===== src/rtl/axi_eth_bridge_pkg.sv =====
// Shared types and constants for the AXI Ethernet receive bridge.
// The RX_LEN_CHECK_EN build option is consumed by axi_ethernet_rx_bridge.
package axi_eth_bridge_pkg;

  typedef enum logic [1:0] {
    ST_IDLE   = 2'd0,
    ST_DATA   = 2'd1,
    ST_STATUS = 2'd2,
    ST_REPORT = 2'd3
  } state_t;

  localparam int unsigned AXIS_W        = 32;
  localparam int unsigned KEEP_W        = 4;
  localparam int unsigned LEN_W         = 16;
  localparam int unsigned LEN_ERR_BIT   = 31;
  localparam int unsigned HDR_ERR_BIT   = 30;
  localparam int unsigned SHORT_ERR_BIT = 29;

  localparam logic [3:0] STATUS_FLAG = 4'h5;

  // Single-beat per-frame report word; unused bits stay zero.
  function automatic logic [AXIS_W-1:0] build_report(input logic len_err,
                                                     input logic hdr_err,
                                                     input logic short_err,
                                                     input logic [LEN_W-1:0] length);
    logic [AXIS_W-1:0] r;
    r                = '0;
    r[LEN_ERR_BIT]   = len_err;
    r[HDR_ERR_BIT]   = hdr_err;
    r[SHORT_ERR_BIT] = short_err;
    r[LEN_W-1:0]     = length;
    return r;
  endfunction

endpackage


===== src/rtl/rx_byte_counter.sv =====
// Saturating byte counter: adds popcount(keep) on each accepted data beat.
module rx_byte_counter
  import axi_eth_bridge_pkg::*;
(
  input  logic              clk,
  input  logic              rst,
  input  logic              clr,
  input  logic              add_en,
  input  logic [KEEP_W-1:0] keep,
  output logic [LEN_W-1:0]  count
);

  logic [2:0]     bytes_c;
  logic [LEN_W:0] sum_c;

  assign bytes_c = 3'(keep[0]) + 3'(keep[1]) + 3'(keep[2]) + 3'(keep[3]);
  assign sum_c   = (LEN_W+1)'(count) + (LEN_W+1)'(bytes_c);

  always_ff @(posedge clk) begin
    if (rst || clr) begin
      count <= '0;
    end else if (add_en) begin
      count <= sum_c[LEN_W] ? '1 : sum_c[LEN_W-1:0];
    end
  end

endmodule


===== src/rtl/axi_ethernet_rx_bridge.sv =====
// Forwards MAC receive data to the DMA, then folds the status frame into a one-beat report.
// Define RX_LEN_CHECK_EN to compare counted data bytes against the reported length.
module axi_ethernet_rx_bridge
  import axi_eth_bridge_pkg::*;
#(
  parameter int unsigned STATUS_WORDS = 6,
  parameter int unsigned LEN_WORD     = 5
) (
  input  logic              aclk,
  input  logic              areset,
  input  logic [AXIS_W-1:0] s_axis_rxd_tdata,
  input  logic [KEEP_W-1:0] s_axis_rxd_tkeep,
  input  logic              s_axis_rxd_tlast,
  input  logic              s_axis_rxd_tvalid,
  output logic              s_axis_rxd_tready,
  input  logic [AXIS_W-1:0] s_axis_rxs_tdata,
  input  logic [KEEP_W-1:0] s_axis_rxs_tkeep,
  input  logic              s_axis_rxs_tlast,
  input  logic              s_axis_rxs_tvalid,
  output logic              s_axis_rxs_tready,
  output logic [AXIS_W-1:0] m_axis_rxd_tdata,
  output logic [KEEP_W-1:0] m_axis_rxd_tkeep,
  output logic              m_axis_rxd_tlast,
  output logic              m_axis_rxd_tvalid,
  input  logic              m_axis_rxd_tready,
  output logic [AXIS_W-1:0] m_axis_rxs_tdata,
  output logic              m_axis_rxs_tvalid,
  output logic              m_axis_rxs_tlast,
  input  logic              m_axis_rxs_tready
);

  localparam int unsigned CNT_W = (STATUS_WORDS > 1) ? $clog2(STATUS_WORDS) : 1;

  state_t             state, state_nxt;
  logic [CNT_W-1:0]   beat_cnt;
  logic               hdr_err, short_err;
  logic [LEN_W-1:0]   length;
  logic               len_err_c;
  logic               pass_c, data_acc_c, sts_acc_c, sts_last_beat_c, sts_end_c, rpt_done_c;
  logic               unused_bits;

  assign pass_c          = !areset && (state == ST_IDLE || state == ST_DATA);
  assign data_acc_c      = pass_c && s_axis_rxd_tvalid && m_axis_rxd_tready;
  assign sts_acc_c       = !areset && (state == ST_STATUS) && s_axis_rxs_tvalid;
  assign sts_last_beat_c = (beat_cnt == CNT_W'(STATUS_WORDS - 1));
  assign sts_end_c       = sts_acc_c && (sts_last_beat_c || s_axis_rxs_tlast);
  assign rpt_done_c      = !areset && (state == ST_REPORT) && m_axis_rxs_tready;
  assign m_axis_rxs_tlast = m_axis_rxs_tvalid;
  assign unused_bits     = &{1'b0, s_axis_rxs_tkeep, s_axis_rxs_tdata[27:16]};

`ifdef RX_LEN_CHECK_EN
  logic [LEN_W-1:0] byte_count;

  rx_byte_counter u_byte_counter (
    .clk    (aclk),
    .rst    (areset),
    .clr    (rpt_done_c),
    .add_en (data_acc_c),
    .keep   (s_axis_rxd_tkeep),
    .count  (byte_count)
  );

  assign len_err_c = (byte_count != length);
`else
  assign len_err_c = 1'b0;
`endif

  always_ff @(posedge aclk) begin
    if (areset) begin
      state <= ST_IDLE;
    end else begin
      state <= state_nxt;
    end
  end

  // Next state and all handshake/pass-through outputs; everything is gated off in reset.
  always_comb begin
    state_nxt         = state;
    s_axis_rxd_tready = 1'b0;
    m_axis_rxd_tvalid = 1'b0;
    m_axis_rxd_tdata  = '0;
    m_axis_rxd_tkeep  = '0;
    m_axis_rxd_tlast  = 1'b0;
    s_axis_rxs_tready = 1'b0;
    m_axis_rxs_tvalid = 1'b0;
    m_axis_rxs_tdata  = '0;
    if (!areset) begin
      m_axis_rxd_tdata = s_axis_rxd_tdata;
      m_axis_rxd_tkeep = s_axis_rxd_tkeep;
      m_axis_rxd_tlast = s_axis_rxd_tlast;
      case (state)
        ST_IDLE, ST_DATA: begin
          m_axis_rxd_tvalid = s_axis_rxd_tvalid;
          s_axis_rxd_tready = m_axis_rxd_tready;
          if (data_acc_c) begin
            state_nxt = s_axis_rxd_tlast ? ST_STATUS : ST_DATA;
          end
        end
        ST_STATUS: begin
          s_axis_rxs_tready = 1'b1;
          if (sts_end_c) begin
            state_nxt = ST_REPORT;
          end
        end
        ST_REPORT: begin
          m_axis_rxs_tvalid = 1'b1;
          m_axis_rxs_tdata  = build_report(len_err_c, hdr_err, short_err, length);
          if (m_axis_rxs_tready) begin
            state_nxt = ST_IDLE;
          end
        end
        default: state_nxt = ST_IDLE;
      endcase
    end
  end

  // Status frame capture; held stable through REPORT and cleared on the report handshake.
  always_ff @(posedge aclk) begin
    if (areset || rpt_done_c) begin
      beat_cnt  <= '0;
      hdr_err   <= 1'b0;
      short_err <= 1'b0;
      length    <= '0;
    end else if (sts_acc_c) begin
      if (beat_cnt == '0 && s_axis_rxs_tdata[31:28] != STATUS_FLAG) begin
        hdr_err <= 1'b1;
      end
      if (beat_cnt == CNT_W'(LEN_WORD)) begin
        length <= s_axis_rxs_tdata[LEN_W-1:0];
      end
      if (sts_end_c) begin
        short_err <= !sts_last_beat_c;
      end else begin
        beat_cnt <= beat_cnt + CNT_W'(1);
      end
    end
  end

endmodule


===== config.mk =====
export PLATFORM = asap7
export DESIGN_NAME = axi_ethernet_rx_bridge
export DESIGN_NICKNAME = d
export VERILOG_FILES = /design/src/rtl/axi_eth_bridge_pkg.sv /design/src/rtl/rx_byte_counter.sv /design/src/rtl/axi_ethernet_rx_bridge.sv
export SDC_FILE = /design/constraint.sdc
export NUM_CORES = 1
export LEC_CHECK = 0
export ABC_AREA = 1
export BUFFER_PORTS_ARGS = -buffer_cell BUFx3_ASAP7_75t_R
export CAP_MARGIN = 5
export CORE_MARGIN = 1
export CORE_UTILIZATION = 42
export CORNER = WC
export CTS_CLUSTER_SIZE = 8
export DETAILED_ROUTE_END_ITERATION = 6
export PLACE_DENSITY = 0.83
export SLEW_MARGIN = 10
export SYNTH_ARGS = -nofsm -noshare
export SYNTH_HDL_FRONTEND = slang
export SYNTH_SLANG_ARGS = --single-unit

===== constraint.sdc =====
# times in ps, capacitances in fF
create_clock -name aclk -period 405 [get_ports aclk]
set_input_delay 60.75 -clock aclk [delete_from_list [all_inputs] [get_ports aclk]]
set_output_delay 60.75 -clock aclk [all_outputs]
set_load 5 [all_outputs]

Yosys cells after proc, flatten, opt, wreduce, memory -nomap -nowiden --
Cells that the tools add are included.
Cells by class: $lt $le $gt $ge 0, add/sub/neg operators 1, multipliers 0, shifts and indexed selects 0, divide/modulo/power cells 0, eq/ne operators 8, bitwise logic cells 1, multiplexer cells 18, reductions and logical operators 22
Operators with widths (count):
- 31-bit two-way mux | 2
- 32-bit two-way mux | 1
- 1-bit logical AND | 9
- 1-bit two-way mux | 9
- 2-bit two-way mux | 4
- 2-bit AND reduction | 4
- 2-bit != test, second input constant | 3
- 2-bit case mux with 3 select lines | 1
- 2-bit == test, second input constant | 2
- 4-bit two-way mux | 1
- 4-bit by 3-bit != test with 1-bit output, second input constant | 1
- 3-bit by 1-bit adder with 3-bit output, second input constant | 1
- 3-bit == test, second input constant | 1
- 3-bit logical NOT | 1
- 1-bit logical OR | 3
- 3-bit AND reduction | 1
- 2-bit by 1-bit == test with 1-bit output, second input constant | 1
- 1-bit logical NOT | 2
- 2-bit logical NOT | 1
- 2-bit OR reduction | 1
- 1-bit NOT | 1
Storage, ports and cells: register bits after elaboration 23, ROM bits 0, latch bits 0, input port bits 80, word-level logic and storage cells 55, output and inout port bits 74, memories kept 0, bits in writable memories 0

Logic depth before layout (Yosys ltp) --
Gate-level depths: netlist (run 1).
word-level depth 7, mapped depth 7, mapped depth without buffers 6

Worst setup path after synthesis (run 1) --
OpenSTA, ideal clock, no wires.
kind reg2out, from reg state[1], to out m_axis_rxs_tdata[10], slack 4.2 ps, cell stages (with the launch flop) 7, data arrival time 340.0 ps, cells stage by stage DFFHQNx1 INVx2 NAND2x2 NOR2x2 INVx3 BUFx4f NOR2x1
On the way: longest elaborated chain between the ends 3
RTL lines:
- from (decl) | RTL line axi_ethernet_rx_bridge.sv:34 | state_t state, state_nxt;
- from (signal assigned) | RTL line axi_ethernet_rx_bridge.sv:72 | state <= state_nxt;
- 2-bit == test | RTL line axi_ethernet_rx_bridge.sv:91 | case (state)
- 31-bit two-way mux | RTL line axi_ethernet_rx_bridge.sv:91
- 31-bit two-way mux | RTL line axi_ethernet_rx_bridge.sv:87 | if (!areset) begin
- to (decl) | RTL line axi_ethernet_rx_bridge.sv:26 | output logic [AXIS_W-1:0] m_axis_rxs_tdata,
No other way between the ends.

Final worst setup path (run 1) --
from reg state[0], to out m_axis_rxs_tdata[14]
The elaborated chain is that of the path after synthesis.

==> results of run 1 <==
==> power breakdown <==
part / switching [µW] / total (µW) / internal [µW] / leakage (µW)
clock network: 17.1 / 42.5 / 25.4 / 0.0127
registers: 0.231 / 53.2 / 52.9 / 0.0577
logic: 22.4 / 44.0 / 21.0 / 0.555
total: 39.8 / 140 / 99.3 / 0.626
==> repair_timing <==
item | in CTS | in global routing
pin swaps | 1 | 3
cloned | 3 | 0
setup buffers | 6 | 4
resized for setup | 8 | 4
setup endpoints to repair | 18 | 35
==> cell usage in the layout (no fill, tap or decap), types with 3 or more instances in the layout <==
cell type / n
OA21x2: 20
NOR2x2: 4
AND3x1: 4
BUFx3: 123
INVx1: 7
AOI21x1: 7
NOR2x1: 41
NAND2x1: 4
TIELOx1: 14
BUFx2: 15
BUFx6f: 4
AND2x4: 7
AND2x2: 46
OR3x1: 3
DFFHQNx1: 23
INVx4: 3
==> how the worst min path moves through the flow <==
stage	start	end	cells past startpoint
after floorplan	hdr_err	hdr_err	1
after global placement	hdr_err	hdr_err	1
after detailed placement	hdr_err	hdr_err	1
after CTS	m_axis_rxs_tready	state[1]	3
after global routing	m_axis_rxs_tready	state[1]	3
final	m_axis_rxs_tready	state[1]	3
==> cell type report <==
type / count / area, µm² / area share
Timing Repair Buffer: 140 / 12.33 / 0.3263
Inverter: 12 / 0.6998 / 0.01851
Tie cell: 14 / 0.6124 / 0.01620
Timing Repair inverter: 3 / 0.2479 / 0.006556
Sequential cell: 23 / 6.707 / 0.1774
Multi-Input combinational cell: 148 / 14.92 / 0.3945
Clock buffer: 4 / 0.6561 / 0.01735
Tap cell: 56 / 1.633 / 0.04319
==> state kept, by name (all words and copies together) (netlist names) <==
signal     flops
beat_cnt       3
hdr_err        1
length        16
short_err      1
state          2
==> per-layer routing <==
metal	routed length (µm)	vias to the layer above	GRT usage	part of all wire
M5	62	0	0.04305	0.10
M7	0	-	0	0
M3	272	176	0.1587	0.45
M4	99	87	0.06485	0.16
M2	173	985	0.1373	0.29
M6	0	0	0	0
M1	-	888	-	-
==> tightest hold or removal path: cells and delay by family <==
family / cells / cell delay (ps)
and+or+nand+nor: 1 / 32
AOI/OAI and AO/OA: 1 / 19
buffers and inverters: 1 / 19
==> through the flow <==
stage               cell area (µm²)  worst slack, ps
CTS                           37.35           -24.52
detailed placement            35.82            17.57
finish                        37.81           -22.33
global route                  37.81           -39.00
floorplan                     25.27            4.248
global placement              35.82            20.43
==> logic make-up after synthesis <==
group,Yosys count,synth area share
compound gates,33,0.1488
buf+inv,38,0.1275
other cells,1,0.001771
flops,23,0.2715
xor+xnor,1,0.006494
simple gates,114,0.4439
==> out/metrics.yaml, run 1 <==
run_status:
  status: "finished, violations left"
  violations: "negative setup slack"
place:
  numPlacedInstances: 383
  portBuffers: 123
  hpwl_um: 518.9
  gp_congestion: 0.5665
floorplan:
  fp-row-count: 28
  dieArea_um2: 93.47
  core_um2: 57.56
  initial_utilization: 0.4291
  pin_count: 154
  die_y_um: 9.668
  die_x_um: 9.668
worst_setup_path:
  reg2reg_slack_ps: 16
  reg2reg_to: "length[9]"
  crit_path_end_kind: "output port"
  crit_end: "m_axis_rxs_tdata[14]"
  critPathRequiredTime_ps: 344
  arrival_ps: 367
  cpMaxStageDelayCell: "DFFHQNx1"
  critPathLaunch: "state[0]"
  path_class: "register to output port"
  crit_top_cell: "INVx4"
  reg2reg_from: "state[0]"
  critPathMaxFanout: 6
  reg2regPathDepth: 8
  cp_num_buf_inv: 3
  path_depth: 6
  path_delay_family: "flip-flops"
  max_stage_delay_ps: 111
  crit_chain: "INVx4 -> NAND2x2 -> NOR2x2 -> INVx4 -> NOR2x1 -> BUFx3"
  critPathLaunchType: "register"
min_path:
  min_path_type: "input port to register"
detailed_routing:
  drc_errors: 0
  totalWireLength_um: 607
  drtAntennaViolNets: 0
  drt-pass1-iter-count: 3
  avgRoutedWirePerCell_um: 1.518
  num_vias: 2136
  via_per_inst: 5.340
  first_iter_violations: 26
clocking:
  cts.root.buffer_cell: "BUFx2"
  clkSinkCount: 23
  insertion_delay_ps: 75
  cts_buffers: 3
  cts_max_path_buffers: 2
  clkSlewWorstSetupHoldPaths_ps: 69
  cts_hold_buf: 0
  tritoncts: "built"
  htree_levels: 1
synthesis:
  syn_inst: 210
  synth.top_cells.by_count: "46 x AND2x2, 42 x NOR2x1, 23 x DFFHQNx1, 20 x OA21x2, 19 x BUFx2"
  yosysMostFrequentCell: "AND2x2"
  yosys.area.top_type: "DFFHQNx1"
  ys_seq_area_frac: 0.2715
  synth_warnings: 1
  ys_top_cells_by_area: "DFFHQNx1 27%, AND2x2 16%, NOR2x1 15%, OA21x2 8.3%, BUFx2 5.6%"
  yosys_register_bits: 23
  synthDominantCellAreaShare: 0.2715
  ys_async_sr_fraction: 0
  syn_area_um2: 24.70
  avgSynthCellArea_um2: 0.1176
  synth_ff_type: "DFFHQNx1"
  synth_cell_types: 29
finish:
  nets: 425
  nFillCells: 325
  final_cells: 400
  drive_gt1_frac: 0.6802
  postLayoutCoreUtil: 0.6568
  syn2layout_area_growth_pct: 53.07
  diodes: 0
sta:
  holdWs_ps: 23.51
  fin_crit_sh: 1.055
  slew_violations: 0
  hold_viol: 0
  fmax_mhz: 2340
  setup_viol: 19
  tightest_slew_ps: 92.53
  tns_ps: -360.2
  worst_slack_ps: -22.33
  finalCriticalPeriod_ps: 427.3
  finalClockSkew_ps: 9.549
  rsz0062_at_grt: "yes"
  relSlewSlack: 0.7109
pwr:
  vdd_drop_max_v: 0.001323
  finalPower_uw: 139.7
  powerDensity_nw_per_um2: 3694
  leakagePower_uw: 0.6256
global_route:
  grt_pass1_vias: 2226
  grt-ovfl-total: 0
  grt_pass1_wl_um: 964
  grt_max_degree: 22
  grt_usage: 0.08191
run:
  maxCapViolCount: 0
(Power assumes the default switching activity.)
==> run 2: changes to the inputs <==
Settings changed: CORE_UTILIZATION 42 to 45, PLACE_DENSITY 0.83 to 0.88.
Clock period 405 ps to 535 ps, I/O delays scaled along.
==> run 2 against run 1 <==
The flow now finishes without violations. First-iteration DRC count grew 23%. Largest power group unchanged. Wire length fell by 5.1%. Critical path type unchanged. Clock power fell by 45%. Critical endpoint is now m_axis_rxs_tdata[3].
==> out/metrics.yaml, run 2 (synthesis gave the netlist of run 1 again) <==
finish:
  final_cell_mix: "124 x BUFx3, 46 x AND2x2, 42 x NOR2x1, 23 x DFFHQNx1, 20 x OA21x2"  # was 123 x BUFx3, 46 x AND2x2, 41 x NOR2x1, 23 x DFFHQNx1, 20 x OA21x2
  largest_reg_flops: 16  # unchanged
  final_common_cell: "BUFx3"  # unchanged
  drive_gt1_frac: 0.6575  # was 0.6802
  top_register: "length"  # unchanged
  nFillCells: 282  # was 325
  top_regs: "length: 16 flops, beat_cnt: 3 flops, state: 2 flops"  # unchanged
  final-seq-area_um2: 6.707  # unchanged
  multi_input_area_um2: 14.80  # was 14.92 µm²
  syn2layout_area_growth_pct: 45.10  # was 53.07%
  nets: 408  # was 425
  diodes: 0  # unchanged
sta:
  rsz0062_at_grt: "no"  # was yes
  fmax_mhz: 2065
  tns_ps: 0  # was -360.2 ps
  tightest_slew_ps: 128.3  # was 92.53 ps
  relSlewSlack: 0.5991  # was 0.7109
  finalClockSkew_ps: 7.948  # was 9.549 ps
  slew_violations: 0  # unchanged
  worst_slack_ps: 50.79  # was -22.33 ps
  finalCriticalPeriod_ps: 484.2
  fin_crit_sh: 0.9051
  hold_viol: 0  # unchanged
  setup_viol: 0  # was 19
min_path:
  min_path_type: "input port to register"  # unchanged
detailed_routing:
  avgRoutedWirePerCell_um: 1.512  # was 1.518 µm
  drtAntennaViolNets: 0  # unchanged
  num_vias: 2060  # was 2136
  drt-m2-wl_um: 176  # was 173 µm
  drt-pass1-iter-count: 3  # unchanged
  routed.top_layer: "M5"  # unchanged
  wl_m4_um: 58  # was 99 µm
  via_per_inst: 5.407  # was 5.340
  totalWireLength_um: 576  # was 607 µm
  wl_m3_um: 256  # was 272 µm
  drc_errors: 0  # unchanged
  first_iter_violations: 32  # was 26
clocking:
  post_cts_resized: 0  # was 8
  insertion_delay_ps: 74  # was 75 ps
  cts_max_path_buffers: 2  # unchanged
  clkSlewWorstSetupHoldPaths_ps: 62  # was 69 ps
  clkSinkCount: 23  # unchanged
  tritoncts: "built"  # unchanged
  htree_levels: 1  # unchanged
  cts_buffers: 3  # unchanged
  cts.root.buffer_cell: "BUFx2"  # unchanged
worst_setup_path:
  critPathRequiredTime_ps: 455  # was 344 ps
  critPathMaxFanout: 18  # was 6
  crit_path_end_kind: "output port"  # unchanged
  critPathLaunchType: "register"  # unchanged
  arrival_ps: 404  # was 367 ps
  path_class: "register to output port"  # unchanged
pwr:
  finalPower_uw: 96.40  # was 139.7 µW
  powerDensity_nw_per_um2: 2690  # was 3694 nW/µm²
  swShare: 0.3075  # was 0.2848
  switching_power_uw: 29.65  # was 39.78 µW
  leakagePower_uw: 0.5740  # was 0.6256 µW
  power.share.clock: 0.243  # was 0.304
  internal_power_uw: 66.18  # was 99.26 µW
  comb_power_share: 0.339  # was 0.315
  p_seq_frac: 0.418  # was 0.381
  vdd_drop_max_v: 0.0007699  # was 0.001323 V
floorplan:
  die_x_um: 9.408  # was 9.668 µm
  die_y_um: 9.408  # was 9.668 µm
  core_um2: 53.54  # was 57.56 µm²
  pin_count: 154  # unchanged
  dieArea_um2: 88.51  # was 93.47 µm²
  initial_utilization: 0.4613  # was 0.4291
  fp-row-count: 27  # was 28
place:
  gp_congestion: 0.5689  # was 0.5665
  hpwl_um: 498.5  # was 518.9 µm
  post-place-ws_ps: 86.36  # was 17.57 ps
  portBuffers: 123  # unchanged
global_route:
  grt-ovfl-total: 0  # unchanged
  grt_pass1_vias: 2154  # was 2226
  grt_pass1_wl_um: 918  # was 964 µm
  grt_usage: 0.07998  # was 0.08191
  grt_max_degree: 41  # was 22
run_status:
  status: "complete, no violations"  # was finished, violations left
run:
  maxCapViolCount: 0  # unchanged
-- run 2: final timing paths --
| path | slack, ps | endpoint | cells past startpoint | from |
|---|---|---|---|---|
| worst min register to register | 81 | hdr_err | 1 | hdr_err |
| worst max-delay path | 51 | m_axis_rxs_tdata[3] | 6 | state[0] |
| worst min-delay path | 28 | state[1] | 2 | areset |
| worst max register to register | 108 | length[2] | 7 | state[1] |
-- run 2: power by group through the flow --
| stage | sequential (µW) | combinational [µW] | clock (µW) |
|---|---|---|---|
| global placement | 42.1 | 32.5 | 0 |
| detailed placement | 42.1 | 32.6 | 0 |
| floorplan | 42.1 | 19.8 | 0 |
| CTS | 40.4 | 32.7 | 23.5 |
| global route | 40.4 | 33.8 | 24.9 |
| finish | 40.3 | 32.7 | 23.4 |
-- run 2: critical path, cell delays in order, from the launching register on --
cell	delay, ps
DFFHQNx1	115
INVx4	29
NAND2x2	28
NOR2x2	27
INVx3	55
NOR2x1	32
BUFx3	42
-- run 2: final cells by class --
type,instances,area share
Clock buffer,4,0.01180
Inverter,12,0.01831
Multi-Input combinational cell,148,0.4129
Sequential cell,23,0.1871
Tap cell,54,0.04394
Tie cell,14,0.01709
Timing Repair Buffer,126,0.3088
-- run 2: what timing repair did --
item	CTS	global route
endpoints found under the setup margin	0	17
hold buffers	0	0
setup buffers	0	1
-- run 2: metal layers --
metal,up-vias,global-route usage
M5,0,0.05842
M7,-,0
M4,110,0.03354
M6,0,0
M1,854,-
M3,164,0.1596
M2,932,0.1413
-- run 2: through the flow --
stage	util	hold WS, ps	cells	cell area, µm²
after floorplan	-	79.25	223	25.27
after global placement	0.6601	81.65	376	35.34
after detailed placement	0.6601	82.31	376	35.34
after CTS	0.6680	26.05	380	35.76
after global routing	0.6694	22.92	381	35.84
final	0.6694	27.69	381	35.84
